### config.mk
export PLATFORM = asap7
export DESIGN_NAME = tl_ul_master_adapter
export DESIGN_NICKNAME = d
export VERILOG_FILES = /design/src/rtl/tl_ul_pkg.sv /design/src/rtl/tl_source_id_pool.sv /design/src/rtl/tl_ul_master_adapter.sv
export SDC_FILE = /design/constraint.sdc
export NUM_CORES = 1
export LEC_CHECK = 0
export BUFFER_PORTS_ARGS = -buffer_cell BUFx2_ASAP7_75t_R
export CORE_MARGIN = 0.5
export CORE_UTILIZATION = 50
export CORNER = WC
export DETAILED_ROUTE_END_ITERATION = 8
export PLACE_DENSITY = 0.91
export SLEW_MARGIN = 15
export SYNTH_ARGS = -nofsm -noshare
export SYNTH_HDL_FRONTEND = slang
export SYNTH_SLANG_ARGS = --single-unit
### constraint.sdc
# times in ps, capacitances in fF
create_clock -name clk -period 1155 [get_ports clk]
set_input_delay 57.75 -clock clk [delete_from_list [all_inputs] [get_ports clk]]
set_output_delay 57.75 -clock clk [all_outputs]
set_load 2 [all_outputs]
### src/rtl/tl_ul_pkg.sv
// Shared TileLink-UL constants for the host-side master adapter and its source-ID pool.
package tl_ul_pkg;

    localparam logic [2:0] PUT_FULL_DATA_A    = 3'd0;
    localparam logic [2:0] PUT_PARTIAL_DATA_A = 3'd1;
    localparam logic [2:0] GET_A              = 3'd4;

    localparam logic [2:0] ACCESS_ACK_D       = 3'd0;
    localparam logic [2:0] ACCESS_ACK_DATA_D  = 3'd1;

    // Byte-offset width of one full data beat; also the a_size encoding of a full beat.
    function automatic int strb_log2(input int strb_width);
        return $clog2(strb_width);
    endfunction

endpackage

### src/rtl/tl_source_id_pool.sv
// Source-ID pool: tracks in-flight IDs, offers the lowest free ID and counts IDs in use.
module tl_source_id_pool #(
    parameter int SRC_W = 3
) (
    input  logic                    clk,
    input  logic                    rst,
    input  logic                    alloc_i,
    input  logic                    free_i,
    input  logic [SRC_W-1:0]        free_id_i,
    output logic [SRC_W-1:0]        alloc_id_o,
    output logic [(1<<SRC_W)-1:0]   inflight_o,
    output logic [SRC_W:0]          count_o,
    output logic                    full_o
);

    localparam int NSRC = 1 << SRC_W;

    logic [NSRC-1:0] inflight_q;
    logic [NSRC-1:0] inflight_d;
    logic [SRC_W:0]  count_q;
    logic [SRC_W:0]  count_d;

    always_comb begin
        alloc_id_o = '0;
        for (int i = NSRC - 1; i >= 0; i--) begin
            if (!inflight_q[i]) begin
                alloc_id_o = SRC_W'(i);
            end
        end
    end

    // The allocated ID comes from the pre-edge vector, so it never collides with the ID being freed.
    for (genvar gi = 0; gi < NSRC; gi++) begin : g_slot
        assign inflight_d[gi] = (inflight_q[gi] & ~(free_i && (free_id_i == SRC_W'(gi))))
                              | (alloc_i && (alloc_id_o == SRC_W'(gi)));
    end

    assign count_d = count_q + (SRC_W+1)'(alloc_i) - (SRC_W+1)'(free_i);

    always_ff @(posedge clk or negedge rst) begin
        if (!rst) begin
            inflight_q <= '0;
            count_q    <= '0;
        end else begin
            inflight_q <= inflight_d;
            count_q    <= count_d;
        end
    end

    assign inflight_o = inflight_q;
    assign count_o    = count_q;
    assign full_o     = (count_q == (SRC_W+1)'(NSRC));

endmodule

### src/rtl/tl_ul_master_adapter.sv
// Host-side TL-UL master: turns host read/write requests into A beats and returns D responses in arrival order.
module tl_ul_master_adapter
    import tl_ul_pkg::*;
#(
    parameter int TL_ADDR_WIDTH   = 64,
    parameter int TL_DATA_WIDTH   = 64,
    parameter int TL_STRB_WIDTH   = TL_DATA_WIDTH / 8,
    parameter int TL_SOURCE_WIDTH = 3,
    parameter int TL_SINK_WIDTH   = 3,
    parameter int TL_OPCODE_WIDTH = 3,
    parameter int TL_PARAM_WIDTH  = 3,
    parameter int TL_SIZE_WIDTH   = 8
) (
    input  logic                        clk,
    input  logic                        rst,

    input  logic                        req_valid,
    output logic                        req_ready,
    input  logic                        req_write,
    input  logic [TL_ADDR_WIDTH-1:0]    req_addr,
    input  logic [TL_DATA_WIDTH-1:0]    req_wdata,
    input  logic [TL_STRB_WIDTH-1:0]    req_mask,

    output logic                        rsp_valid,
    input  logic                        rsp_ready,
    output logic                        rsp_write,
    output logic [TL_DATA_WIDTH-1:0]    rsp_rdata,
    output logic                        rsp_error,
    output logic [TL_SOURCE_WIDTH-1:0]  rsp_source,

    output logic                        a_valid,
    output logic [TL_OPCODE_WIDTH-1:0]  a_opcode,
    output logic [TL_PARAM_WIDTH-1:0]   a_param,
    output logic [TL_ADDR_WIDTH-1:0]    a_address,
    output logic [TL_SIZE_WIDTH-1:0]    a_size,
    output logic [TL_STRB_WIDTH-1:0]    a_mask,
    output logic [TL_DATA_WIDTH-1:0]    a_data,
    output logic [TL_SOURCE_WIDTH-1:0]  a_source,
    input  logic                        a_ready,

    input  logic                        d_valid,
    input  logic [TL_OPCODE_WIDTH-1:0]  d_opcode,
    input  logic [TL_PARAM_WIDTH-1:0]   d_param,
    input  logic [TL_SIZE_WIDTH-1:0]    d_size,
    input  logic [TL_DATA_WIDTH-1:0]    d_data,
    input  logic [TL_SOURCE_WIDTH-1:0]  d_source,
    input  logic [TL_SINK_WIDTH-1:0]    d_sink,
    input  logic                        d_error,
    output logic                        d_ready,

    output logic [TL_SOURCE_WIDTH:0]    outstanding,
    output logic                        unexpected_rsp
);

    localparam int OFF  = strb_log2(TL_STRB_WIDTH);
    localparam int NSRC = 1 << TL_SOURCE_WIDTH;

    logic                       a_valid_q, a_valid_d;
    logic [TL_OPCODE_WIDTH-1:0] a_opcode_q, a_opcode_d;
    logic [TL_ADDR_WIDTH-1:0]   a_address_q, a_address_d;
    logic [TL_SIZE_WIDTH-1:0]   a_size_q;
    logic [TL_STRB_WIDTH-1:0]   a_mask_q, a_mask_d;
    logic [TL_DATA_WIDTH-1:0]   a_data_q, a_data_d;
    logic [TL_SOURCE_WIDTH-1:0] a_source_q;

    logic                       rsp_valid_q, rsp_valid_d;
    logic                       rsp_write_q;
    logic [TL_DATA_WIDTH-1:0]   rsp_rdata_q, rsp_rdata_d;
    logic                       rsp_error_q, rsp_error_d;
    logic [TL_SOURCE_WIDTH-1:0] rsp_source_q;

    logic [NSRC-1:0]            is_read_q;
    logic                       unexpected_q;

    logic [TL_SOURCE_WIDTH-1:0] alloc_id;
    logic [NSRC-1:0]            inflight;
    logic                       pool_full;
    logic                       accept;
    logic                       d_hs;
    logic                       d_hit;
    logic                       d_free;
    logic                       src_is_read;
    logic                       unused_inputs;

    assign unused_inputs = ^{d_param, d_size, d_sink, req_addr[OFF-1:0]};

    assign req_ready = (!a_valid_q || a_ready) && !pool_full;
    assign accept    = req_valid && req_ready;

    assign d_ready     = !rsp_valid_q || rsp_ready;
    assign d_hs        = d_valid && d_ready;
    assign d_hit       = inflight[d_source];
    assign d_free      = d_hs && d_hit;
    assign src_is_read = is_read_q[d_source];

    tl_source_id_pool #(
        .SRC_W      (TL_SOURCE_WIDTH)
    ) u_pool (
        .clk        (clk),
        .rst        (rst),
        .alloc_i    (accept),
        .free_i     (d_free),
        .free_id_i  (d_source),
        .alloc_id_o (alloc_id),
        .inflight_o (inflight),
        .count_o    (outstanding),
        .full_o     (pool_full)
    );

    always_comb begin
        a_valid_d   = accept ? 1'b1 : (a_ready ? 1'b0 : a_valid_q);
        a_address_d = {req_addr[TL_ADDR_WIDTH-1:OFF], OFF'(0)};
        a_mask_d    = req_write ? req_mask : '1;
        a_data_d    = req_write ? req_wdata : '0;
        if (!req_write) begin
            a_opcode_d = TL_OPCODE_WIDTH'(GET_A);
        end else if (&req_mask) begin
            a_opcode_d = TL_OPCODE_WIDTH'(PUT_FULL_DATA_A);
        end else begin
            a_opcode_d = TL_OPCODE_WIDTH'(PUT_PARTIAL_DATA_A);
        end
    end

    always_ff @(posedge clk or negedge rst) begin
        if (!rst) begin
            a_valid_q   <= 1'b0;
            a_opcode_q  <= '0;
            a_address_q <= '0;
            a_size_q    <= '0;
            a_mask_q    <= '0;
            a_data_q    <= '0;
            a_source_q  <= '0;
            is_read_q   <= '0;
        end else begin
            a_valid_q <= a_valid_d;
            if (accept) begin
                a_opcode_q          <= a_opcode_d;
                a_address_q         <= a_address_d;
                a_size_q            <= TL_SIZE_WIDTH'(OFF);
                a_mask_q            <= a_mask_d;
                a_data_q            <= a_data_d;
                a_source_q          <= alloc_id;
                is_read_q[alloc_id] <= !req_write;
            end
        end
    end

    // A read must be answered with AccessAckData and a write with AccessAck; anything else is an error.
    always_comb begin
        rsp_valid_d = d_free ? 1'b1 : (rsp_ready ? 1'b0 : rsp_valid_q);
        rsp_rdata_d = src_is_read ? d_data : '0;
        rsp_error_d = d_error
                    | (src_is_read  && (d_opcode != TL_OPCODE_WIDTH'(ACCESS_ACK_DATA_D)))
                    | (!src_is_read && (d_opcode != TL_OPCODE_WIDTH'(ACCESS_ACK_D)));
    end

    always_ff @(posedge clk or negedge rst) begin
        if (!rst) begin
            rsp_valid_q  <= 1'b0;
            rsp_write_q  <= 1'b0;
            rsp_rdata_q  <= '0;
            rsp_error_q  <= 1'b0;
            rsp_source_q <= '0;
            unexpected_q <= 1'b0;
        end else begin
            rsp_valid_q <= rsp_valid_d;
            if (d_free) begin
                rsp_write_q  <= !src_is_read;
                rsp_rdata_q  <= rsp_rdata_d;
                rsp_error_q  <= rsp_error_d;
                rsp_source_q <= d_source;
            end
            if (d_hs && !d_hit) begin
                unexpected_q <= 1'b1;
            end
        end
    end

    assign a_valid        = a_valid_q;
    assign a_opcode       = a_opcode_q;
    assign a_param        = '0;
    assign a_address      = a_address_q;
    assign a_size         = a_size_q;
    assign a_mask         = a_mask_q;
    assign a_data         = a_data_q;
    assign a_source       = a_source_q;

    assign rsp_valid      = rsp_valid_q;
    assign rsp_write      = rsp_write_q;
    assign rsp_rdata      = rsp_rdata_q;
    assign rsp_error      = rsp_error_q;
    assign rsp_source     = rsp_source_q;

    assign unexpected_rsp = unexpected_q;

endmodule

==> results.txt, run 1 <==
----------------------------------------------------
[Outcome]
  Outcome ... completed

[Logic synthesis]
  Top cell type's share of synthesized area ... 58.5%
  Number of warnings issued by yosys ... 1
  Post-synth design cell area ... 150 sq um
  Cell count after synthesis ... 1001
  Top_reg_cell synth ... DFFASRHQNx1
  Leading cell types by total area after synthesis ... DFFASRHQNx1, AO21x1, INVx1, AO22x2, AND2x2
  Register area share after synthesis ... 58.5%
  Library cell occupying the most area in the post-synthesis netlist ... DFFASRHQNx1
  Synthesized flop and latch total ... 231
  Post-synthesis average cell area ... 0.150 sq um
  Most common library cells after synthesis ... DFFASRHQNx1, INVx1, AO21x1
  Leading cell type by number of instances after synthesis ... DFFASRHQNx1
  Proportion of register bits with asynchronous set or reset after synthesis ... 100%
  Distinct cells, synth ... 38

[Power]
  Share of total power in sequential cells ... 35.3%
  Cell area power density ... 3590 nW/um^2
  Internal power ... 0.539 mW
  Leakage component of the power ... 2400 nW
  VDD IR-drop max ... 1.72 mV
  Net switching power of the design ... 0.306 mW
  Combinational group share of total power ... 45.4%
  Switching power as a share of total power ... 36.1%
  Clock group share of total power ... 19.4%

[CTS]
  Hold Buf Count CTS ... 358
  # Post-CTS Setup Buffers ... 0
  Clk root buf ... BUFx4
  CTS sink cnt ... 231
  Insertion delay to the later sink of the worst-skew pair ... 148 ps
  H-tree level count ... 1
  TritonCTS clock tree ... done
  CTS clock-pin slew for the worst setup and hold paths ... 25 ps
  Clock buffer depth ... 3
  Clock buffers created by TritonCTS ... 28

[GRT]
  Global-route wire length before repair ... 7450 microns
  Leftover overflow at the end of global routing ... 0
  Global-route usage over all layers ... 17.5%
  Global routing M3 resource utilization ... 37.9%
  Layer with the highest usage ... M3
  Vias in the first global route ... 13700
  Global routing usage on M2 ... 35.2%
  Global Route M4 Usage ... 5.88%
  Largest net degree at the start of global routing ... 110

[Final layout]
  Fraction of layout cells with a size suffix above 1 ... 53.8%
  Net total in the final layout ... 2371
  FILL cells ... 916
  Area occupied by registers ... 87.6 sq um
  Layout overhead on the synthesized area ... 57.7%
  Combined area of the multi-input logic cells ... 46.3 sq um
  Summed area of non-filler cells in the final layout ... 236 sq um
  Antenna Cells ... 0

[Detailed routing]
  Average wire per standard cell ... 2.51 microns
  Routed length on M4 ... 953 microns
  DRC violations left ... 0
  Initial drt markers ... 401
  Detailed-route wire length ... 5740 microns
  Via Count ... 16000
  Detailed-route vias per instance ... 6.98
  First-pass iteration count of the detailed router ... 4
  M2 Routed Length ... 1400 microns
  Total length of routed M3 wires ... 2980 microns
  Antenna-violating nets left ... 0

[Floorplanning]
  Die outline area ... 335 sq um
  Placeable core region ... 293 sq um
  I/O pin count ... 459
  Starting density of the core ... 51.1%
  Die height ... 18.3 microns
  Die width ... 18.3 microns
  FP Rows ... 63

[Setup path]
  Sort of element at the start of the critical path ... register
  Type of the worst setup path ... register to register
  Arrival time of data at the critical path endpoint ... 771 ps
  Worst setup EP type ... register
  Data required time at the worst endpoint ... 1273 ps
  Maximum net fanout on the critical path ... 38

[Place]
  Placer congestion estimate ... 0.586
  Count of port buffers added during placement ... 428
  Half-perimeter wire length after detailed placement ... 2550 microns
  Placed Area ... 191 sq um

[Timing]
  Tcrit/Tclk final ... 56.6%
  Final setup vio count ... 0
  Unrepaired setup endpoints after global routing ... false
  Number of max-slew violations in the final report ... 0
  Slew of the pin with the lowest slew margin ... 281 ps
  Post-layout minimum cycle time ... 654 ps
  Final hold violations ... 0
  Achievable frequency ... 1.53 GHz
  Setup total negative slack ... 0 ps
  Worst clock skew ... 13.6 ps
  Max transition margin ... 12.3%

[Worst hold path]
  Worst min path class ... primary input to register

[Flow run]
  Maximum capacitance violations ... 0

----------------------------------------------------
## metal layers
layer | vias up | part of all wire [%]
M4 | 459 | 17
M7 | - | 0.017
M5 | 8 | 7.0
M2 | 8147 | 24
M3 | 2174 | 52
M6 | 2 | 0.052
M1 | 5196 | -
## kinds of logic after synthesis
| group | Yosys count | share of synthesized area (%) |
|---|---|---|
| buf+inv | 305 | 10.5 |
| compound gates | 251 | 17.9 |
| flops | 231 | 58.5 |
| simple gates | 205 | 12.3 |
| xor+xnor | 6 | 0.643 |
| other cells | 2 | 0.0584 |
| fa+ha+maj | 1 | 0.136 |
## worst paths after layout
path	from	to	slack [ps]	depth (start not counted)
max in group asynchronous	rst	rsp_rdata[62]	994	7
worst max register to register	u_pool.inflight_o[2]	rsp_rdata[6]	501	8
min in group asynchronous	rst	a_address[15]	18	5
worst min register to register	a_size[0]	a_size[0]	84	1
worst min-delay path	req_wdata[45]	a_data[45]	11	5
worst max-delay path	u_pool.inflight_o[2]	rsp_rdata[6]	501	8
## worst max-delay path, stage by stage, from the launching register on
cell and delay (ps):
DFFASRHQNx1 122, AND2x2 49, AO21x1 34, AO22x2 49
OR3x2 111, NOR2x1 63, BUFx3 97, AO22x2 56
BUFx2 30
## power groups by stage
stage | Sequential, mW | Combinational, mW | Clock [mW]
global placement | 0.295 | 0.309 | 0
global route | 0.301 | 0.393 | 0.169
finish | 0.299 | 0.385 | 0.164
detailed placement | 0.296 | 0.313 | 0
CTS | 0.293 | 0.352 | 0.159
floorplan | 0.291 | 0.215 | 0
## sequential cells by signal (all words and copies together), names as in the netlist, 2 cells and up
register and count:
a_mask 8, is_read_q 8, rsp_rdata 64, u_pool.count_o 4
a_address 61, a_source 3, rsp_source 3, u_pool.inflight_o 8
a_opcode 2, a_data 64
## layout by cell type, fill, tap and decap left out, types with 3 or more instances in the layout
| cell type | count |
|---|---|
| DFFASRHQNx1 | 231 |
| TIELOx1 | 13 |
| XNOR2x2 | 4 |
| OR4x1 | 6 |
| OA21x2 | 20 |
| OR2x2 | 6 |
| NOR2x1 | 11 |
| OAI21x1 | 5 |
| BUFx8 | 37 |
| AO22x1 | 14 |
| INVx1 | 230 |
| TIEHIx1 | 231 |
| BUFx4 | 3 |
| OA211x2 | 4 |
| BUFx3 | 3 |
| BUFx6f | 3 |
| AND3x1 | 65 |
| AOI21x1 | 5 |
| AND2x2 | 76 |
| OR3x1 | 14 |
| AO21x1 | 143 |
| AND4x1 | 6 |
| BUFx10 | 3 |
| BUFx2 | 939 |
| NAND2x1 | 15 |
| AO22x2 | 52 |
## through the flow
| stage | power, mW | instances | hold slack [ps] | util (%) | worst slack, ps |
|---|---|---|---|---|---|
| floorplan | 0.507 | 1243 | 29.5 | - | 677 |
| global placement | 0.603 | 1732 | 81.7 | 65.0 | 444 |
| detailed placement | 0.609 | 1732 | 81.7 | 65.0 | 443 |
| CTS | 0.803 | 2141 | -38.2 | 76.6 | 416 |
| global route | 0.863 | 2289 | 1.44 | 80.5 | 493 |
| finish | 0.848 | 2289 | 11.0 | 80.5 | 501 |
## cell type report
class                   instances  share of cell area, %
repair buffers                943                   29.6
inverters                     231                   4.29
tie cells                     244                   4.52
clock inverters                 2                  0.179
well taps                     126                   1.56
clock buffers                  49                   3.12
multi-input cells             463                   19.6
flip-flops and latches        231                   37.1
Note: power is estimated with default switching activity, not from simulation.
==> run 2: changes to the inputs <==
- clock period: 1155 -> 640 ps (I/O delays scaled with it)
==> results.txt, run 2 (synthesized netlist as in run 1, its figures left out) <==
----------------------------------------------------
[Outcome]
  Outcome ... completed (unchanged)

[Setup path]
  Flop-to-flop setup slack ... 39 ps (was 501 ps)
  Worst setup EP type ... register (unchanged)
  Type of the worst setup path ... register to register (unchanged)
  Chain of cells forming the critical path ... AND2x2 > AO21x1 > AO22x2 > OR3x2 > BUFx3 > AO22x2 > BUFx2 (was AND2x2 > AO21x1 > AO22x2 > OR3x2 > NOR2x1 > BUFx3 > AO22x2 > BUFx2)
  Data required time at the worst endpoint ... 753 ps (was 1273 ps)
  Critical-path top delay cell ... BUFx3 (was DFFASRHQNx1)
  Sort of element at the start of the critical path ... register (unchanged)
  Maximum net fanout on the critical path ... 69 (was 38)
  Longest individual stage delay on the worst path ... 124 ps (was 122 ps)
  Arrival time of data at the critical path endpoint ... 715 ps (was 771 ps)
  Worst path top cell family by delay ... buffers and inverters (was simple AND/OR/NAND/NOR gates)
  Count of buffer and inverter cells on the critical path ... 2 (unchanged)
  CP dominant cell by count ... AO22x2 (unchanged)

[Floorplanning]
  Starting density of the core ... 51.1% (unchanged)
  Die height ... 18.3 microns (unchanged)
  FP Rows ... 63 (unchanged)
  Placeable core region ... 293 sq um (unchanged)
  I/O pin count ... 459 (unchanged)
  Die outline area ... 335 sq um (unchanged)
  Die width ... 18.3 microns (unchanged)

[Place]
  Placer congestion estimate ... 0.591 (was 0.586)
  Worst slack after detailed placement ... 116 ps (was 443 ps)
  Count of port buffers added during placement ... 428 (unchanged)
  Half-perimeter wire length after detailed placement ... 2570 microns (was 2550 microns)

[Timing]
  Final hold slack ... 6.97 ps (was 11.0 ps)
  Setup total negative slack ... 0 ps (unchanged)
  Post-layout minimum cycle time ... 601 ps (was 654 ps)
  Achievable frequency ... 1.66 GHz (was 1.53 GHz)
  Worst clock skew ... 11.4 ps (was 13.6 ps)
  Number of max-slew violations in the final report ... 0 (unchanged)
  Max transition margin ... 10.0% (was 12.3%)
  Final setup vio count ... 0 (unchanged)
  Slew of the pin with the lowest slew margin ... 288 ps (was 281 ps)
  Worst-case setup margin in the final layout ... 38.6 ps (was 501 ps)
  Tcrit/Tclk final ... 94.0% (was 56.6%)
  Unrepaired setup endpoints after global routing ... false (unchanged)
  Final hold violations ... 0 (unchanged)

[CTS]
  CTS sink cnt ... 231 (unchanged)
  Hold Buf Count CTS ... 358 (unchanged)
  Clock buffers created by TritonCTS ... 27 (was 28)
  TritonCTS clock tree ... done (unchanged)
  H-tree level count ... 1 (unchanged)
  Clk root buf ... BUFx4 (unchanged)
  Clock buffer depth ... 3 (unchanged)
  Insertion delay to the later sink of the worst-skew pair ... 147 ps (was 148 ps)
  CTS clock-pin slew for the worst setup and hold paths ... 25 ps (about the same)
  # Post-CTS Setup Buffers ... 0 (unchanged)

[Detailed routing]
  Routed length on M4 ... 1150 microns (was 953 microns)
  Antenna-violating nets left ... 0 (unchanged)
  DRC violations left ... 0 (unchanged)
  Initial drt markers ... 526 (was 401)
  Total length of routed M3 wires ... 3300 microns (was 2980 microns)
  Detailed-route vias per instance ... 7.00 (was 6.98)
  First-pass iteration count of the detailed router ... 6 (was 4)
  Average wire per standard cell ... 2.64 microns (was 2.51 microns)
  M2 Routed Length ... 1430 microns (was 1400 microns)
  Detailed-route wire length ... 6520 microns (was 5740 microns)
  Via Count ... 17300 (was 16000)

[GRT]
  Leftover overflow at the end of global routing ... 0 (unchanged)
  Vias in the first global route ... 13800 (was 13700)
  Global-route usage over all layers ... 17.4% (was 17.5%)
  Global-route wire length before repair ... 7460 microns (was 7450 microns)
  Largest net degree at the start of global routing ... 83 (was 110)

[Final layout]
  Combined area of the multi-input logic cells ... 46.3 sq um (unchanged)
  Most used cells in the layout excluding fill and tap cells ... BUFx2, DFFASRHQNx1, TIEHIx1, INVx1, AO21x1 (unchanged)
  Area occupied by registers ... 87.6 sq um (unchanged)
  Most common library cell in the layout ignoring fill and taps ... BUFx2 (unchanged)
  FILL cells ... 795 (was 916)
  Fraction of layout cells with a size suffix above 1 ... 57.3% (was 53.8%)
  Antenna Cells ... 0 (unchanged)
  Layout overhead on the synthesized area ... 65.7% (was 57.7%)
  Net total in the final layout ... 2554 (was 2371)

[Power]
  Leakage component of the power ... 2630 nW (was 2400 nW)
  Cell area power density ... 6270 nW/um^2 (was 3590 nW/um^2)
  VDD IR-drop max ... 2.92 mV (was 1.72 mV)

[Flow run]
  Maximum capacitance violations ... 0 (unchanged)

[Worst hold path]
  Worst min path class ... primary input to asynchronous set/reset pin (was primary input to register)

----------------------------------------------------
run 2: worst paths after layout:
check | startpoint | endpoint | depth (start not counted)
max | u_pool.inflight_o[2] | rsp_rdata[24] | 7
min | rst | a_address[31] | 5
max reg2reg | u_pool.inflight_o[2] | rsp_rdata[24] | 7
min reg2reg | unexpected_rsp | unexpected_rsp | 1
max in group asynchronous | rst | a_address[63] | 5
min in group clk | d_opcode[1] | rsp_error | 6
run 2: metrics by stage:
| step | instances | power, mW | area (sq um) | utilization, % |
|---|---|---|---|---|
| 3_3_place_gp | 1736 | 1.09 | 191 | 65.2 |
| 4_1_cts | 2141 | 1.43 | 224 | 76.5 |
| 5_1_grt | 2469 | 1.58 | 248 | 84.6 |
| 6_report | 2469 | 1.56 | 248 | 84.6 |
| 3_5_place_dp | 1736 | 1.10 | 191 | 65.2 |
| 2_1_floorplan | 1243 | 0.913 | 160 | - |
run 2: per-layer routing:
metal / global-route usage, % / share of wire (%)
M2: 33.2 / 22
M3: 38.1 / 51
M4: 5.87 / 18
M5: 8.55 / 9.5
M6: 0 / 0.12
M7: 0 / 0.12
run 2: report_power, final:
part	leakage, nW	switching (mW)	internal [mW]
clock network	124	0.130	0.151
registers	525	0.0671	0.477
logic	1980	0.385	0.344
run 2: worst register-to-register path, stage delays in order, from the launching register on:
cell	delay (ps)
DFFASRHQNx1	118
AND2x2	48
AO21x1	24
AO22x2	41
OR3x2	53
BUFx3	125
AO22x2	123
BUFx2	34
run 2: area by class of cell:
cell class              instances  share of cell area [%]
flip-flops and latches        231                    35.3
well taps                     126                    1.48
tie cells                     244                    4.30
clock buffers                  41                    2.58
clock inverters                 6                   0.176
repair buffers               1127                    33.4
inverters                     231                    4.08
multi-input cells             463                    18.7
==> run 3: changes to the inputs <==
- HOLD_SLACK_MARGIN: not set -> 12.0
==> results.txt, run 3 (synthesized netlist as in run 1, its figures left out) <==
----------------------------------------------------
[Detailed routing]
  Antenna-violating nets left ... 0 (unchanged)
  Total length of routed M3 wires ... 3490 microns (was 3300 microns)
  DRC violations left ... 0 (unchanged)
  Detailed-route wire length ... 6870 microns (was 6520 microns)
  Average wire per standard cell ... 2.68 microns (was 2.64 microns)
  First-pass iteration count of the detailed router ... 4 (was 6)
  M2 Routed Length ... 1490 microns (was 1430 microns)
  Routed length on M4 ... 1200 microns (was 1150 microns)
  Via Count ... 17900 (was 17300)
  Initial drt markers ... 633 (was 526)
  Detailed-route vias per instance ... 6.97 (was 7.00)

[Floorplanning]
  Starting density of the core ... 51.1% (unchanged)
  Placeable core region ... 293 sq um (unchanged)
  Die height ... 18.3 microns (unchanged)
  Die width ... 18.3 microns (unchanged)
  I/O pin count ... 459 (unchanged)
  Die outline area ... 335 sq um (unchanged)
  FP Rows ... 63 (unchanged)

[Power]
  Switching power as a share of total power ... 37.5% (was 37.4%)
  VDD IR-drop max ... 3.31 mV (was 2.92 mV)
  Leakage component of the power ... 2750 nW (was 2630 nW)
  Internal power ... 0.998 mW (was 0.971 mW)
  Combinational group share of total power ... 48.2% (was 47.0%)
  Net switching power of the design ... 0.600 mW (was 0.581 mW)
  Share of total power in sequential cells ... 34.1% (was 35.0%)
  Clock group share of total power ... 17.7% (was 18.0%)
  Cell area power density ... 6280 nW/um^2 (was 6270 nW/um^2)

[Setup path]
  Sort of element at the start of the critical path ... register (unchanged)
  Count of buffer and inverter cells on the critical path ... 2 (unchanged)
  Maximum net fanout on the critical path ... 69 (unchanged)
  Worst path top cell family by delay ... buffers and inverters (unchanged)
  Worst reg-to-reg path cell count ... 7 (unchanged)
  Arrival time of data at the critical path endpoint ... 706 ps (was 715 ps)
  Crit path from ... u_pool.inflight_o[2] (unchanged)
  Critical-path top delay cell ... BUFx3 (unchanged)
  Worst reg2reg path endpoint ... rsp_rdata[24] (unchanged)
  Worst setup EP type ... register (unchanged)
  Longest individual stage delay on the worst path ... 121 ps (was 124 ps)
  Flop-to-flop setup slack ... 48 ps (was 39 ps)
  Data required time at the worst endpoint ... 754 ps (was 753 ps)
  CP dominant cell by count ... AO22x2 (unchanged)
  Reg-to-Reg Start ... u_pool.inflight_o[2] (unchanged)
  Chain of cells forming the critical path ... AND2x2 > AO21x1 > AO22x2 > OR3x2 > BUFx3 > AO22x2 > BUFx2 (unchanged)
  Type of the worst setup path ... register to register (unchanged)
  Levels on crit path ... 7 (unchanged)
  Crit path to ... rsp_rdata[24] (unchanged)

[Timing]
  Final hold violations ... 0 (unchanged)
  Number of max-slew violations in the final report ... 0 (unchanged)
  Max transition margin ... 11.2% (was 10.0%)
  Final hold slack ... 14.9 ps (was 6.97 ps)
  Final setup vio count ... 0 (unchanged)
  Setup total negative slack ... 0 ps (unchanged)
  Unrepaired setup endpoints after global routing ... false (unchanged)
  Achievable frequency ... 1.69 GHz (was 1.66 GHz)
  Tcrit/Tclk final ... 92.6% (was 94.0%)
  Post-layout minimum cycle time ... 592 ps (was 601 ps)
  Worst clock skew ... 13.4 ps (was 11.4 ps)
  Slew of the pin with the lowest slew margin ... 284 ps (was 288 ps)

[Flow run]
  Maximum capacitance violations ... 0 (unchanged)

[GRT]
  Vias in the first global route ... 13700 (was 13800)
  Largest net degree at the start of global routing ... 83 (unchanged)
  Leftover overflow at the end of global routing ... 0 (unchanged)
  Global-route usage over all layers ... 17.2% (was 17.4%)
  Global-route wire length before repair ... 7360 microns (was 7460 microns)

[CTS]
  Clock buffers created by TritonCTS ... 27 (unchanged)
  TritonCTS clock tree ... done (unchanged)
  Hold Buf Count CTS ... 358 (unchanged)
  # Post-CTS Setup Buffers ... 0 (unchanged)
  H-tree level count ... 1 (unchanged)
  Clock buffer depth ... 3 (unchanged)
  CTS clock-pin slew for the worst setup and hold paths ... 25 ps (about the same)
  Clk root buf ... BUFx4 (unchanged)
  Insertion delay to the later sink of the worst-skew pair ... 150 ps (was 147 ps)
  CTS sink cnt ... 231 (unchanged)

[Place]
  Half-perimeter wire length after detailed placement ... 2570 microns (unchanged)
  Placer congestion estimate ... 0.591 (unchanged)
  Count of port buffers added during placement ... 428 (unchanged)

[Final layout]
  Antenna Cells ... 0 (unchanged)
  Most used cells in the layout excluding fill and tap cells ... BUFx2, DFFASRHQNx1, TIEHIx1, INVx1, AO21x1 (unchanged)
  Most common library cell in the layout ignoring fill and taps ... BUFx2 (unchanged)
  Layout overhead on the synthesized area ... 70.3% (was 65.7%)
  Net total in the final layout ... 2649 (was 2554)
  Fraction of layout cells with a size suffix above 1 ... 59.0% (was 57.3%)

[Outcome]
  Outcome ... completed (unchanged)

[Worst hold path]
  Worst min path class ... primary input to register (was primary input to asynchronous set/reset pin)

----------------------------------------------------
## run 3: cell count changes in the layout (fill, tap and decap cells not counted)
cell,delta
BUFx2,+95
## run 3: worst min path at each step
stage / slack (ps) / from / endpoint / cells after the start
3_3_place_gp: 66 / d_data[50] / rsp_rdata[50] / 2
6_report: 15 / req_wdata[24] / a_data[24] / 6
3_5_place_dp: 66 / rst / a_address[31] / 1
5_1_grt: 11 / req_wdata[24] / a_data[24] / 6
4_1_cts: -69 / req_wdata[41] / a_data[41] / 3
2_1_floorplan: 4 / rst / a_address[10] / 0
## run 3: final cells by class
type / count / area, sq um
clock buffer: 41 / 6.40
clock inverter: 6 / 0.437
fill: 763 / 38.1
inverter: 231 / 10.1
multi-input combinational: 463 / 46.3
sequential: 231 / 87.6
tap: 126 / 3.67
tie: 244 / 10.7
timing repair buffer: 1222 / 89.7
## run 3: worst register-to-register path, delay by kind of cell, from the launching register on
family          cells  stage delay [ps]
compound gates      3              186
buf+inv             2              158
flops               1              117
simple gates        2               98
## run 3: power groups by stage
stage / logic, mW / registers, mW / clock network, mW
6_report: 0.772 / 0.546 / 0.283
5_1_grt: 0.785 / 0.548 / 0.289
4_1_cts: 0.647 / 0.528 / 0.267
3_5_place_dp: 0.565 / 0.534 / 0
3_3_place_gp: 0.558 / 0.531 / 0
2_1_floorplan: 0.388 / 0.525 / 0
## run 3: metal layers
| metal | vias to the layer above | global-route usage, % | share of wire [%] |
|---|---|---|---|
| M7 | - | 0 | 0.13 |
| M6 | 4 | 0 | 0.10 |
| M5 | 12 | 8.29 | 9.8 |
| M4 | 591 | 5.63 | 17 |
| M3 | 2674 | 37.1 | 51 |
| M2 | 8828 | 33.4 | 22 |
| M1 | 5750 | - | - |
## run 3: through the flow
stage	worst slack (ps)	area [sq um]	total power, mW	std cells	utilization, %
after global routing	44.1	255	1.62	2564	87.0
after global placement	120	191	1.09	1736	65.2
final	47.6	255	1.60	2564	87.0
after floorplan	162	160	0.913	1243	-
after detailed placement	116	191	1.10	1736	65.2
after CTS	84.3	224	1.44	2141	76.5
